$ cat config.mk
export PLATFORM = asap7
export DESIGN_NAME = axis_pattern_gen
export DESIGN_NICKNAME = d
export VERILOG_FILES = /design/src/rtl/axis_pattern_gen.sv
export SDC_FILE = /design/constraint.sdc
export NUM_CORES = 1
export LEC_CHECK = 0
export ABC_AREA = 1
export CAP_MARGIN = 20
export CORE_MARGIN = 1.5
export CORE_UTILIZATION = 55
export CORNER = WC
export DETAILED_ROUTE_END_ITERATION = 8
export DONT_BUFFER_PORTS = 1
export PLACE_DENSITY = 0.87
export SLEW_MARGIN = 5
export SYNTH_ARGS = -nofsm -noshare
export SYNTH_HDL_FRONTEND = slang
export SYNTH_SLANG_ARGS = --single-unit
export TNS_END_PERCENT = 100
$ cat constraint.sdc
# times in ps, capacitances in fF
create_clock -name clk -period 530 [get_ports clk]
set_input_delay 26.5 -clock clk [delete_from_list [all_inputs] [get_ports clk]]
set_output_delay 26.5 -clock clk [all_outputs]
set_load 0.5 [all_outputs]
$ cat src/rtl/axis_pattern_gen.sv
// axis_pattern_gen: AXI4-Stream RGB test-pattern source (bars, gradient, checkerboard, solid).
// Optional horizontal scrolling of gradient/checkerboard when AXIS_PATTERN_SCROLL_EN is defined.
`default_nettype none

module axis_pattern_gen #(
   parameter int H_ACTIVE = 640,
   parameter int V_ACTIVE = 480
) (
   input  logic        clk,
   input  logic        rst,
   input  logic        enable,
   input  logic [1:0]  pattern_sel,
   input  logic [23:0] solid_rgb,
   output logic        m_axis_tvalid,
   input  logic        m_axis_tready,
   output logic [31:0] m_axis_tdata,
   output logic        m_axis_tlast,
   output logic [7:0]  frame_count
);

   localparam int          BAR_W  = H_ACTIVE / 8;
   localparam int          BC_W   = $clog2(BAR_W + 1);
   localparam logic [10:0] X_LAST = 11'(H_ACTIVE - 1);
   localparam logic [10:0] Y_LAST = 11'(V_ACTIVE - 1);
   localparam logic [BC_W-1:0] BC_LAST = BC_W'(BAR_W - 1);

   typedef enum logic {S_IDLE = 1'b0, S_RUN = 1'b1} state_t;

   state_t            state, state_nx;
   logic [10:0]       x, y, x_nx, y_nx;
   logic [2:0]        bar, bar_nx;
   logic [BC_W-1:0]   bar_cnt, bar_cnt_nx;
   logic [1:0]        sel_q, sel_eff;
   logic [23:0]       rgb_q, rgb_eff, pix;
   logic [7:0]        xe;
   logic              start, adv, stop;
   logic              hs, last_hs;

   assign hs      = m_axis_tvalid & m_axis_tready;
   assign last_hs = hs & m_axis_tlast;

   always_ff @(posedge clk or posedge rst) begin
      if (rst) state <= S_IDLE;
      else     state <= state_nx;
   end

   // x/y/bar always describe the pixel that sits in the output register.
   always_comb begin
      state_nx   = state;
      start      = 1'b0;
      adv        = 1'b0;
      stop       = 1'b0;
      x_nx       = x;
      y_nx       = y;
      bar_nx     = bar;
      bar_cnt_nx = bar_cnt;
      case (state)
         S_IDLE: begin
            if (enable) begin
               start    = 1'b1;
               state_nx = S_RUN;
            end
         end
         S_RUN: begin
            if (last_hs) begin
               if (enable) begin
                  start = 1'b1;
               end else begin
                  stop     = 1'b1;
                  state_nx = S_IDLE;
               end
            end else if (hs) begin
               adv = 1'b1;
            end
         end
         default: state_nx = S_IDLE;
      endcase

      if (start || stop) begin
         x_nx       = '0;
         y_nx       = '0;
         bar_nx     = '0;
         bar_cnt_nx = '0;
      end else if (adv) begin
         if (x == X_LAST) begin
            x_nx       = '0;
            y_nx       = y + 11'd1;
            bar_nx     = '0;
            bar_cnt_nx = '0;
         end else begin
            x_nx = x + 11'd1;
            if (bar_cnt == BC_LAST) begin
               bar_cnt_nx = '0;
               bar_nx     = bar + 3'd1;
            end else begin
               bar_cnt_nx = bar_cnt + 1'b1;
            end
         end
      end
   end

   // A new frame uses the live selections; otherwise the latched ones.
   assign sel_eff = start ? pattern_sel : sel_q;
   assign rgb_eff = start ? solid_rgb   : rgb_q;

`ifdef AXIS_PATTERN_SCROLL_EN
   logic [10:0] offset, offset_nx;
   assign offset_nx = last_hs ? offset + 11'd1 : offset;
   assign xe        = x_nx[7:0] + offset_nx[7:0];

   always_ff @(posedge clk or posedge rst) begin
      if (rst) offset <= '0;
      else     offset <= offset_nx;
   end
`else
   assign xe = x_nx[7:0];
`endif

   always_comb begin
      pix = 24'h000000;
      case (sel_eff)
         2'd0: begin
            case (bar_nx)
               3'd0:    pix = 24'hFFFFFF;
               3'd1:    pix = 24'hFFFF00;
               3'd2:    pix = 24'h00FFFF;
               3'd3:    pix = 24'h00FF00;
               3'd4:    pix = 24'hFF00FF;
               3'd5:    pix = 24'hFF0000;
               3'd6:    pix = 24'h0000FF;
               default: pix = 24'h000000;
            endcase
         end
         2'd1:    pix = {xe, xe, xe};
         2'd2:    pix = (xe[3] ^ y_nx[3]) ? 24'hFFFFFF : 24'h000000;
         default: pix = rgb_eff;
      endcase
   end

   always_ff @(posedge clk or posedge rst) begin
      if (rst) begin
         x             <= '0;
         y             <= '0;
         bar           <= '0;
         bar_cnt       <= '0;
         sel_q         <= '0;
         rgb_q         <= '0;
         frame_count   <= '0;
         m_axis_tvalid <= 1'b0;
         m_axis_tdata  <= '0;
         m_axis_tlast  <= 1'b0;
      end else begin
         x       <= x_nx;
         y       <= y_nx;
         bar     <= bar_nx;
         bar_cnt <= bar_cnt_nx;
         if (start) begin
            sel_q <= pattern_sel;
            rgb_q <= solid_rgb;
         end
         if (last_hs) frame_count <= frame_count + 8'd1;
         if (start || adv) begin
            m_axis_tvalid <= 1'b1;
            m_axis_tdata  <= {8'h00, pix};
            m_axis_tlast  <= (x_nx == X_LAST) && (y_nx == Y_LAST);
         end else if (stop) begin
            m_axis_tvalid <= 1'b0;
            m_axis_tdata  <= '0;
            m_axis_tlast  <= 1'b0;
         end
      end
   end

endmodule

`default_nettype wire

* After elaboration in Yosys (flattened, before gate mapping)
Index checks and enable logic that the tools add are counted.
** Word-level totals
- Bits in registers :: 101
- Bits of input ports :: 30
** Operators by class
- Add/subtract/negate cells :: 5
- Equality and inequality tests :: 12
- Multiplexer cells :: 35
- Bitwise gates (word level) :: 4
- Reduce and logical (&&, ||, !) cells :: 7
** Operator list (number)
- $pmux 24 s7 :: 1
- $pmux 24 s3 :: 1
- $mux 11 :: 6
- $mux 32 :: 2
- $mux 24 :: 2
- $mux 7 :: 4
- $add 11x1->11 const B :: 2
- $eq 11x10->1 const B :: 2
- $mux 1 :: 12
- $mux 3 :: 4
- $eq 11x9->1 const B :: 1
- $eq 3x3->1 const B :: 3
- $add 8x1->8 const B :: 1
- $add 7x1->7 const B :: 1
- $eq 7x7->1 const B :: 1
- $eq 3x2->1 const B :: 2
- $pmux 1 s2 :: 2
- $reduce_bool 2->1 :: 2
- $add 3x1->3 const B :: 1
- $eq 3x1->1 const B :: 1
- $logic_not 3->1 :: 1
- $and 1x1->1 :: 2
- $eq 2x1->1 const B :: 1
- $eq 2x2->1 const B :: 1
- 6 further kinds :: 7

* Longest topological paths before layout
Gate-level depths: netlist of the first run.
- Word-level depth :: 10
- Depth in mapped cells :: 14

* Least setup slack after synthesis of the first run
OpenSTA, ideal clock, no wires.
- Path kind :: register -> register
- Start point :: register state
- End point :: register m_axis_tdata[0]
- Setup time :: 38.5 ps
- Arrival :: 513.8 ps
- Data required time :: 491.5 ps
- Setup slack :: -22.3 ps
- Stages on the path, launching flop included :: 12
- Path through :: DFFASRHQNx1 -> INVx1 -> NOR2x1 -> AOI21x1 -> INVx3 -> NAND2x2 -> INVx3 -> AND3x1 -> BUFx3 -> OAI21x1 -> OAI21x1 -> OAI21x1
** On the way
- Cells in the longest elaborated chain, start to end :: 8
- Elaborated cells between the ends (all ways) :: 30
** RTL lines
- from (decl) :: line 29 : state_t state, state_nx;
- from (signal assigned) :: line 44 : else state <= state_nx;
- $not 1->1
- $pmux 1 s2 :: line 57 : case (state)
- $logic_or 1x1->1 :: line 79 : if (start || stop) begin
- $mux 3 * :: line 79
- named net bar_nx[0] :: line 31 : logic [2:0] bar, bar_nx;
- $eq 3x3->1, or another cell as far along :: line 123 : case (bar_nx)
- $pmux 24 s7 * :: line 123
- $pmux 24 s3 * :: line 121 : case (sel_eff)
- $mux 32 * :: line 162 : if (start || adv) begin
- to (signal assigned) :: line 164 : m_axis_tdata <= {8'h00, pix};
- to (decl) :: line 16 : output logic [31:0] m_axis_tdata,
Mark *: on every way through the listed nets, which the timed path passes. The rest lies on a longest branch.
A chain may end at the register's enable or synchronous reset.

* Worst setup path after layout of the first run
- Start point :: register m_axis_tvalid
- End point :: register m_axis_tdata[3]
** On the way
- Cells in the longest elaborated chain, start to end :: 10
- Elaborated cells between the ends (all ways) :: 35
** RTL lines
- from (decl) :: line 14 : output logic m_axis_tvalid,
- from (signal assigned) :: line 149 : m_axis_tvalid <= 1'b0;
- from (signal assigned) :: line 163 : m_axis_tvalid <= 1'b1;
- from (signal assigned) :: line 167 : m_axis_tvalid <= 1'b0;
- $and 1x1->1 * :: line 39 : assign hs = m_axis_tvalid & m_axis_tready;
- $and 1x1->1 / $mux 1 (equally long branches) :: line 40, 72
- $mux 1 :: line 65 : if (last_hs) begin
- $pmux 1 s2 / $mux 1 (equally long branches) :: line 57
- $logic_or 1x1->1, or another cell as far along :: line 79
- $mux 3 / $mux 11 (equally long branches) :: line 79
- $eq 3x3->1, or another cell as far along :: line 123
- $pmux 24 s7 / $mux 24 (equally long branches) :: line 123, 135
- $pmux 24 s3 :: line 121
- $mux 32 :: line 162
Mark *: on every way between the ends. The rest lies on a longest branch, timed or not.

==> metrics.txt, run 1 <==
status complete, but fails checks; failing checks setup timing; core box area 137 um2; worst path cell trace INVx4 > NAND2x2 > NOR2x2 > OAI21x1 > INVx2 > OR2x2 > OA21x2 > NOR2x1 > OAI21x1 > OAI21x1 > OAI21x1 > OAI21x1; share of cells above drive strength 1 0.302; Crit path max-delay family compound AO/OA/AOI/OAI gates; Seq/Total Area, Yosys 0.460; CTS buffer count 9; GRT Util Overall 0.0916; worst skew pair latency 99 ps; CTS max path bufs 2; NetSw 0.000208 W; fmax 1.85 GHz; GRT overflow 0; Yosys reg bits 93; sw frac 0.399; final setup violating endpoints 24; Period minus WS final 541 ps; Slew Limit Fails 0; Worst EP arrival ~600 ps; dominant cell by count in the synthesized netlist DFFASRHQNx1; Setup crit start kind flip-flop; top_reg_cell synth DFFASRHQNx1; H-tree depth 3; Final Hold Viols 0; Initial Util 0.561; reg2reg start m_axis_tvalid; std cell rows 43; synthesis-to-layout area growth 23.1%; synthesized area per cell between 0.1 and 0.15 um2; worst-case reg-to-reg path depth 12; post-DP HPWL 1.12 mm; Top Ports 72; synthesis warning total 1; Yosys top cell by area DFFASRHQNx1; Die X 14.8 um; synth top area cells DFFASRHQNx1, OAI21x1, NOR2x1; 1st-iter DRT viols 116; Worst Slack Setup Final -10.7 ps; Die ar. 219 um2; clock skew ~7.4 ps; CP Buf/Inv Count 2; Final Core Density 0.690; flop2flop setup slack -11 ps; first-pass GRT wire length 2.54 mm; clk slew on worst S/H paths 43 ps; hold endpoint rgb_q[0]; Commonest cells post-synth DFFASRHQNx1, INVx1, NOR2x1; leakage dissipation 908 nW; routed wire length 1.61 mm; part of the power in registers 0.431; routed len/inst 1.87 um; PwrDens between 5000 and 6000 mW/mm2; CTS tree done; Synth Cell Area between 70 and 80 um2; Internal Pwr Total 0.000312 W; hold-critical path depth 4; Worst Path Required ~600 ps; worst hold path type in -> reg; non-filler cells, final 861; die span in y 14.8 um; CP Capture Type flip-flop; Critical Path Fanout Max 8; final routed DRC violation total 0; gp weighted congestion approximately 0.55; Placed Instances 750; worst-margin pin slew between 150 and 200 ps; Slew HR 0.530; max incr delay on CP 112 ps; IO buf count 0; Ant. Diodes 0; post-route setup TNS -115 ps; slowest CP cell DFFASRHQNx1; Pwr Total 0.000521 W; RR Endpoint m_axis_tdata[3]; Netlist cell types 27; max-cap violation count 0; critical path class reg -> reg; cell mode on critical path OAI21x1; Hold Path Origin solid_rgb[0]; top cell type's share of synthesized area 0.460; Gate Count Post-Synth 550; Sink Count 93; maximum VDD drop 0.00244 V; worst slack, placed -2.09 ps; Root Buffer BUFx4; via count 5,511; Logic pwr share 0.395; clock share of power 0.174; drt first pass iters 4; drt via density about 6.4; vias in the first global route 5,195; largest net degree at the start of global routing 75; Synth async-reset ratio 1.00; Final ANT Viol Nets 0; crit share post-route 1.02; Nets 800; RSZ-0062 raised after global routing yes; Filler Cells Inserted 594
cell type report:
| cell class | count | area [um2] | area share |
|---|---|---|---|
| multi-input cells | 342 | 35.5 | 0.377 |
| flip-flops and latches | 93 | 35.3 | 0.374 |
| repair buffers | 140 | 11.0 | 0.117 |
| tie cells | 101 | 4.42 | 0.0469 |
| inverters | 83 | 3.99 | 0.0424 |
| well taps | 86 | 2.51 | 0.0266 |
| clock buffers | 10 | 0.991 | 0.0105 |
| clock inverters | 6 | 0.583 | 0.00619 |
worst register-to-register path: stages (launching register included):
cell and delay, ps:
DFFASRHQNx1 112, INVx4 23, NAND2x2 32, NOR2x2 25
OAI21x1 31, INVx2 28, OR2x2 41, OA21x2 36
NOR2x1 25, OAI21x1 51, OAI21x1 58, OAI21x1 29
OAI21x1 17
state kept, by name (all words and copies together) (netlist names):
name	count
bar_cnt	7
m_axis_tdata	24
m_axis_tvalid	1
frame_count	8
y	11
x	11
m_axis_tlast	1
rgb_q	24
state	1
sel_q	2
bar	3
power by group through the flow:
stage / registers (W) / clock network (W) / logic [W]
2_1_floorplan: 0.000227 / 0 / 0.000156
3_3_place_gp: 0.000226 / 0 / 0.000184
3_5_place_dp: 0.000227 / 0 / 0.000188
4_1_cts: 0.000223 / 0.0000899 / 0.000201
5_1_grt: 0.000227 / 0.0000953 / 0.000217
6_report: 0.000224 / 0.0000907 / 0.000206
repair_timing:
| action | CTS | global route |
|---|---|---|
| hold buffers | 84 | 1 |
| endpoints found under the hold margin | 127 | 1 |
| endpoints found under the setup margin | 24 | 25 |
| pin swaps | 10 | 22 |
| setup buffers | 5 | 5 |
placed cells by master (no fill, tap or decap), drive strengths merged, types with 2 or more instances in the layout:
cell	Yosys	final
AND2	12	12
AND3	13	13
AND4	2	2
AO21	40	40
AOI21	9	9
AOI211	2	2
BUF	30	150
DFFASRHQN	93	93
INV	83	89
NAND2	64	64
NAND3	11	11
NOR2	76	76
NOR3	3	3
OA21	24	24
OAI21	70	70
OR2	2	2
TIEHI	1	93
TIELO	1	8
XOR2	12	12
how the worst max path moves through the flow:
stage | from | endpoint | depth (start not counted)
after detailed placement | m_axis_tvalid | m_axis_tdata[19] | 13
after global placement | m_axis_tlast | m_axis_tdata[15] | 10
final | m_axis_tvalid | m_axis_tdata[3] | 12
after CTS | m_axis_tvalid | m_axis_tdata[3] | 11
after floorplan | m_axis_tvalid | m_axis_tdata[0] | 13
after global routing | m_axis_tvalid | m_axis_tdata[9] | 14
layer usage:
layer / global-route usage / share of wire / routed length (um) / vias to the layer above
M1: - / - / - / 2058
M2: 0.183 / 0.31 / 505 / 3010
M3: 0.201 / 0.53 / 855 / 378
M4: 0.0320 / 0.11 / 180 / 65
M5: 0.0290 / 0.042 / 67 / 0
M6: 0 / 0 / 0 / 0
M7: 0 / 0 / 0 / -
cells by family (layout without fill, tap and decap cells):
logic type	Yosys count	count (layout)	synth area share
simple gates	185	185	0.231
compound gates	145	145	0.202
buf+inv	113	239	0.0799
flops	93	93	0.460
xor+xnor	12	12	0.0251
other cells	2	101	0.00114
per-stage QoR:
stage | hold slack [ps] | area, um2
finish | 9.04 | 94.3
CTS | 2.13 | 93.3
floorplan | 33.1 | 81.0
global route | 1.71 | 94.3
global placement | 34.5 | 84.9
detailed placement | 37.7 | 84.9
(Power assumes the default switching activity.)
==> run 2: changes to the inputs <==
--- a/config.mk
+++ b/config.mk
@@ -7,12 +7,14 @@
 export LEC_CHECK = 0
 export ABC_AREA = 1
 export CAP_MARGIN = 20
+export CELL_PAD_IN_SITES_DETAIL_PLACEMENT = 1
+export CELL_PAD_IN_SITES_GLOBAL_PLACEMENT = 1
 export CORE_MARGIN = 1.5
-export CORE_UTILIZATION = 55
+export CORE_UTILIZATION = 46
 export CORNER = WC
 export DETAILED_ROUTE_END_ITERATION = 8
 export DONT_BUFFER_PORTS = 1
-export PLACE_DENSITY = 0.87
+export PLACE_DENSITY = 0.89
 export SLEW_MARGIN = 5
 export SYNTH_ARGS = -nofsm -noshare
 export SYNTH_HDL_FRONTEND = slang
==> metrics.txt, run 2 (same netlist as run 1, synthesis figures left out) <==
status complete, but fails checks; failing checks setup timing; via count 5,785 (+5.0%); Crit. Startpoint m_axis_tvalid; RSZ-0062 raised after global routing yes; worst-margin pin slew 178 ps (+27.5 ps); crit share post-route 1.03 (+0.0115); slowest CP cell DFFASRHQNx1; share of cells above drive strength 1 0.303 (+0.000629); routed wire length 2.05 mm (+27%); Die ar. 253 um2 (+15%); gp weighted congestion 0.550 (-0.31%); Hold Path Origin solid_rgb[2]; Pwr Total 0.000539 W (+3.4%); Placed Instances 758 (+1.1%); vias in the first global route 5,651 (+8.8%); Ant. Diodes 0 (unchanged); Crit path max-delay family compound AO/OA/AOI/OAI gates; Sink Count 93 (unchanged); clk slew on worst S/H paths 49 ps (+6 ps); worst hold path type in -> reg; core box area 163 um2 (+19%); Nets 805 (+0.63%); leakage dissipation 909 nW (+0.21%); cell mode on critical path OAI21x1; CTS buffer count 9 (unchanged); die span in y 15.9 um (+7.5%); final setup violating endpoints 24 (unchanged); Root Buffer BUFx4; Worst EP arrival 613 ps (+7 ps); worst path cell trace INVx4 > NAND2x2 > NOR2x2 > OAI21x1 > INVx2 > OR2x2 > OA21x2 > NOR2x1 > OAI21x1 > BUFx6f > OAI21x1 > OAI21x1 > OAI21x1; first-pass GRT wire length 3.14 mm (+24%); max-cap violation count 0 (unchanged); Critical Path Fanout Max 7 (-1); Slew HR 0.444 (-0.0859); worst skew pair latency 97 ps (-2 ps); drt first pass iters 4 (unchanged); placed standard-cell area 85.1 um2 (+0.27%); GRT overflow 0 (unchanged); final routed DRC violation total 0 (unchanged); Largest regs m_axis_tdata x24, rgb_q x24; commonest non-fill, non-tap cell in the layout BUFx2; Top Ports 72 (unchanged); H-tree depth 3 (unchanged); PwrDens 5690 mW/mm2 (+2.9%); post-DP HPWL 1.27 mm (+14%); critical path class reg -> reg; IO buf count 0 (unchanged); GRT Util Overall 0.100 (+0.00840); Worst Slack Setup Final -16.7 ps (-6.07 ps); largest net degree at the start of global routing 72 (-4.0%); worst-case reg-to-reg path depth 13 (+1); 1st-iter DRT viols 115 (-0.86%); drt via density 6.62 (+3.4%); maximum VDD drop 0.00166 V (-32%); max incr delay on CP 113 ps (about the same); hold-critical path depth 4 (unchanged); Worst Path Required 596 ps (about the same); clock skew 6.82 ps (-0.559 ps); Die X 15.9 um (+7.5%); commonest cells after routing, fill and taps aside BUFx2, DFFASRHQNx1, TIEHIx1; std cell rows 47 (+9.3%); CP Buf/Inv Count 3 (+1); Final ANT Viol Nets 0 (unchanged); Period minus WS final 547 ps (+6.07 ps); CTS max path bufs 2 (unchanged); cell area after layout 94.8 um2 (+0.49%); Slew Limit Fails 0 (unchanged); synthesis-to-layout area growth 23.7%; Final Hold Viols 0 (unchanged); CP Capture Type flip-flop; final hold slack 9.07 ps (+0.0234 ps); CTS tree done; routed len/inst 2.35 um (+26%); worst slack, placed -22.9 ps (-20.8 ps); Initial Util 0.470 (-0.0908); fmax 1.83 GHz (-1.1%); reg2reg start m_axis_tvalid; Setup crit start kind flip-flop; Crit path depth 13 (+1); non-filler cells, final 874 (+1.5%)
[run 2: cell count changes in the layout (fill, tap and decap cells not counted), sizes merged]
cell  previous run  this run
BUF            150       156
INV             89        88
[run 2: final timing paths]
kind	endpoint	slack (ps)
max	m_axis_tdata[18]	-17
min	rgb_q[2]	9
max reg2reg	m_axis_tdata[18]	-17
min reg2reg	m_axis_tdata[14]	83
max in group asynchronous	bar[0]	431
min in group asynchronous	x[8]	31
[run 2: power by group]
| part | switching, W | internal, W |
|---|---|---|
| Clock | 0.0000611 | 0.0000357 |
| Sequential | 0.0000320 | 0.000193 |
| Combinational | 0.000126 | 0.0000898 |
[run 2: worst register-to-register path, stage delays in order (launching register included)]
cell and delay (ps):
DFFASRHQNx1 113, INVx4 23, NAND2x2 28, NOR2x2 28, OAI21x1 32, INVx2 28
OR2x2 40, OA21x2 36, NOR2x1 27, OAI21x1 28, BUFx6f 40, OAI21x1 44
OAI21x1 32, OAI21x1 18
[run 2: per-layer routing]
metal,vias up,part of all wire,routed length [um],track usage
M6,0,0,0,0
M3,388,0.56,1160,0.236
M5,0,0.042,87,0.0296
M1,2068,-,-,-
M7,-,0,0,0
M4,68,0.092,188,0.0279
M2,3261,0.30,617,0.187
[run 2: repair_timing]
action                                  4_1_cts  5_1_grt
setup buffers                                10        5
endpoints found under the setup margin       25       25
endpoints found under the hold margin       121        0
hold buffers                                 85        0
pin swaps                                    13       22
[run 2: per-stage QoR]
step | setup TNS, ps | utilization
final | -266 | 0.581
after global routing | -612 | 0.581
after detailed placement | -484 | 0.522
after CTS | -66.2 | 0.577
after floorplan | -89.3 | -
after global placement | -82.3 | 0.522
[run 2: layout make-up]
type                            instances  area (um2)
Clock buffer                           11        1.17
Clock inverter                          5       0.539
Multi-Input combinational cell        342        35.4
Inverter                               83        3.97
Timing Repair Buffer                  145        11.3
Tie cell                              101        4.42
Tap cell                               94        2.74
Fill cell                            1159        68.3
Sequential cell                        93        35.3
==> run 3: changes to the inputs <==
--- a/config.mk
+++ b/config.mk
@@ -15,6 +15,7 @@
 export DETAILED_ROUTE_END_ITERATION = 8
 export DONT_BUFFER_PORTS = 1
 export PLACE_DENSITY = 0.89
+export RECOVER_POWER = 25
 export SLEW_MARGIN = 5
 export SYNTH_ARGS = -nofsm -noshare
 export SYNTH_HDL_FRONTEND = slang
==> metrics.txt, run 3 (same netlist as run 1, synthesis figures left out) <==
IO buf count 0 (unchanged); flop2flop setup slack -17 ps (about the same); Sink Count 93 (unchanged); hold-critical path depth 4 (unchanged); Period minus WS final 547 ps (+0.0527 ps); status complete, but fails checks; post-route setup TNS -268 ps (-1.35 ps); Initial Util 0.470 (unchanged); maximum VDD drop 0.00166 V (about the same); drt first pass iters 4 (unchanged); commonest non-fill, non-tap cell in the layout BUFx2; Final ANT Viol Nets 0 (unchanged); synthesis-to-layout area growth 23.5%; Die ar. 253 um2 (unchanged); fmax 1.83 GHz (about the same); failing checks slew limit, setup timing; crit share post-route 1.03 (about the same); M4 Wirelength 188 um (unchanged); hold endpoint rgb_q[2]; Worst EP arrival 613 ps (about the same); die span in y 15.9 um (unchanged); Critical Path Fanout Max 7 (unchanged); Ant. Diodes 0 (unchanged); Hold Path Origin solid_rgb[2]; drt via density 6.62 (about the same); core box area 163 um2 (unchanged); Die X 15.9 um (unchanged); CTS tree done; critical path class reg -> reg; worst-case reg-to-reg path depth 13 (unchanged); Largest regs m_axis_tdata x24, rgb_q x24; 1st-iter DRT viols 115 (unchanged); final setup violating endpoints 24 (unchanged); Worst Path Required 596 ps (about the same); CP Capture Type flip-flop; CTS buffer count 9 (unchanged); via count 5,790 (+0.086%); Filler Cells Inserted 1,162 (+0.26%); clock skew 6.82 ps (unchanged); PwrDens 5700 mW/mm2 (+0.15%); routed wire length 2.05 mm (unchanged); post-DP HPWL 1.27 mm (unchanged); RSZ-0062 raised after global routing yes; commonest cells after routing, fill and taps aside BUFx2, DFFASRHQNx1, TIEHIx1; Setup crit start kind flip-flop; register area 35.3 um2 (unchanged); leakage dissipation 905 nW (-0.43%); clk slew on worst S/H paths 49 ps (about the same); M3 WL post-DR 1.16 mm (unchanged); gp weighted congestion 0.550 (unchanged); Slew Limit Fails 72 (+72); Final Hold Viols 0 (unchanged); M2 WL 618 um (+0.16%); CTS max path bufs 2 (unchanged); final routed DRC violation total 0 (unchanged); Worst Slack Setup Final -16.8 ps (-0.0527 ps); Top Ports 72 (unchanged); worst hold path type in -> reg; worst-margin pin slew 485 ps (+307 ps); std cell rows 47 (unchanged); share of cells above drive strength 1 0.301 (-0.00128); multi-input logic area 35.4 um2 (unchanged); Slew HR -0.516 (-0.960); largest net degree at the start of global routing 72 (unchanged); max-cap violation count 0 (unchanged); worst skew pair latency 97 ps (about the same); reg2reg start m_axis_tvalid; GRT Util Overall 0.100 (unchanged); routed len/inst 2.35 um (unchanged); Root Buffer BUFx4; H-tree depth 3 (unchanged); GRT overflow 0 (unchanged); Nets 805 (unchanged); vias in the first global route 5,651 (unchanged); Final Core Density 0.580 (-0.000983); RR Endpoint m_axis_tdata[18]; first-pass GRT wire length 3.14 mm (unchanged)
[run 3: changes by cell type in the layout (fill, tap and decap cells not counted)]
cell / delta
BUFx3: -1
BUFx8: -1
BUFx2: +2
INVx4: -1
INVx1: +1
[run 3: critical path, cell delays in order, from the launching register on]
cell and delay (ps):
DFFASRHQNx1 113, INVx4 22, NAND2x2 28, NOR2x2 28, OAI21x1 32, INVx2 28
OR2x2 40, OA21x2 36, NOR2x1 27, OAI21x1 27, BUFx6f 40, OAI21x1 43
OAI21x1 31, OAI21x1 18
[run 3: cell type report]
| type | instances | share of cell area |
|---|---|---|
| Tap cell | 94 | 0.0290 |
| Inverter | 83 | 0.0415 |
| Sequential cell | 93 | 0.373 |
| Multi-Input combinational cell | 342 | 0.374 |
| Tie cell | 101 | 0.0467 |
| Timing Repair Buffer | 145 | 0.118 |
| Clock buffer | 11 | 0.0123 |
| Clock inverter | 5 | 0.00570 |
[run 3: routing by layer]
| layer | GRT usage | vias to the layer above | part of all wire |
|---|---|---|---|
| M1 | - | 2068 | - |
| M2 | 0.187 | 3266 | 0.30 |
| M3 | 0.236 | 388 | 0.56 |
| M4 | 0.0279 | 68 | 0.092 |
| M5 | 0.0296 | 0 | 0.042 |
| M6 | 0 | 0 | 0 |
| M7 | 0 | - | 0 |
[run 3: what timing repair did]
| item | CTS | global route |
|---|---|---|
| hold endpoints to repair | 121 | 0 |
| hold buffers | 85 | 0 |
| pin swaps | 13 | 22 |
| endpoints found under the setup margin | 25 | 25 |
| setup buffers | 10 | 5 |
[run 3: worst max-delay path by stage]
| stage | start | to | slack (ps) |
|---|---|---|---|
| finish | m_axis_tvalid | m_axis_tdata[18] | -17 |
| global route | x[0] | m_axis_tdata[21] | -29 |
| CTS | m_axis_tvalid | m_axis_tdata[14] | -5 |
| detailed placement | m_axis_tvalid | m_axis_tdata[10] | -23 |
| global placement | m_axis_tvalid | m_axis_tdata[9] | -8 |
| floorplan | m_axis_tvalid | m_axis_tdata[0] | -11 |
[run 3: stage by stage]
step / std cells / setup slack, ps / cell area [um2] / total power [W] / hold slack (ps)
6_report: 874 / -16.8 / 94.6 / 0.000539 / 9.07
4_1_cts: 869 / -5.45 / 94.2 / 0.000529 / 5.29
3_3_place_gp: 758 / -7.62 / 85.1 / 0.000414 / 34.3
2_1_floorplan: 649 / -11.2 / 81.0 / 0.000383 / 33.1
3_5_place_dp: 758 / -22.9 / 85.1 / 0.000420 / 35.8
5_1_grt: 874 / -29.3 / 94.6 / 0.000557 / 4.76
[run 3: power breakdown]
part / total, W / internal (W) / switching [W]
clock network: 0.0000968 / 0.0000357 / 0.0000611
logic: 0.000216 / 0.0000895 / 0.000126
registers: 0.000226 / 0.000194 / 0.0000320
total: 0.000539 / 0.000319 / 0.000219
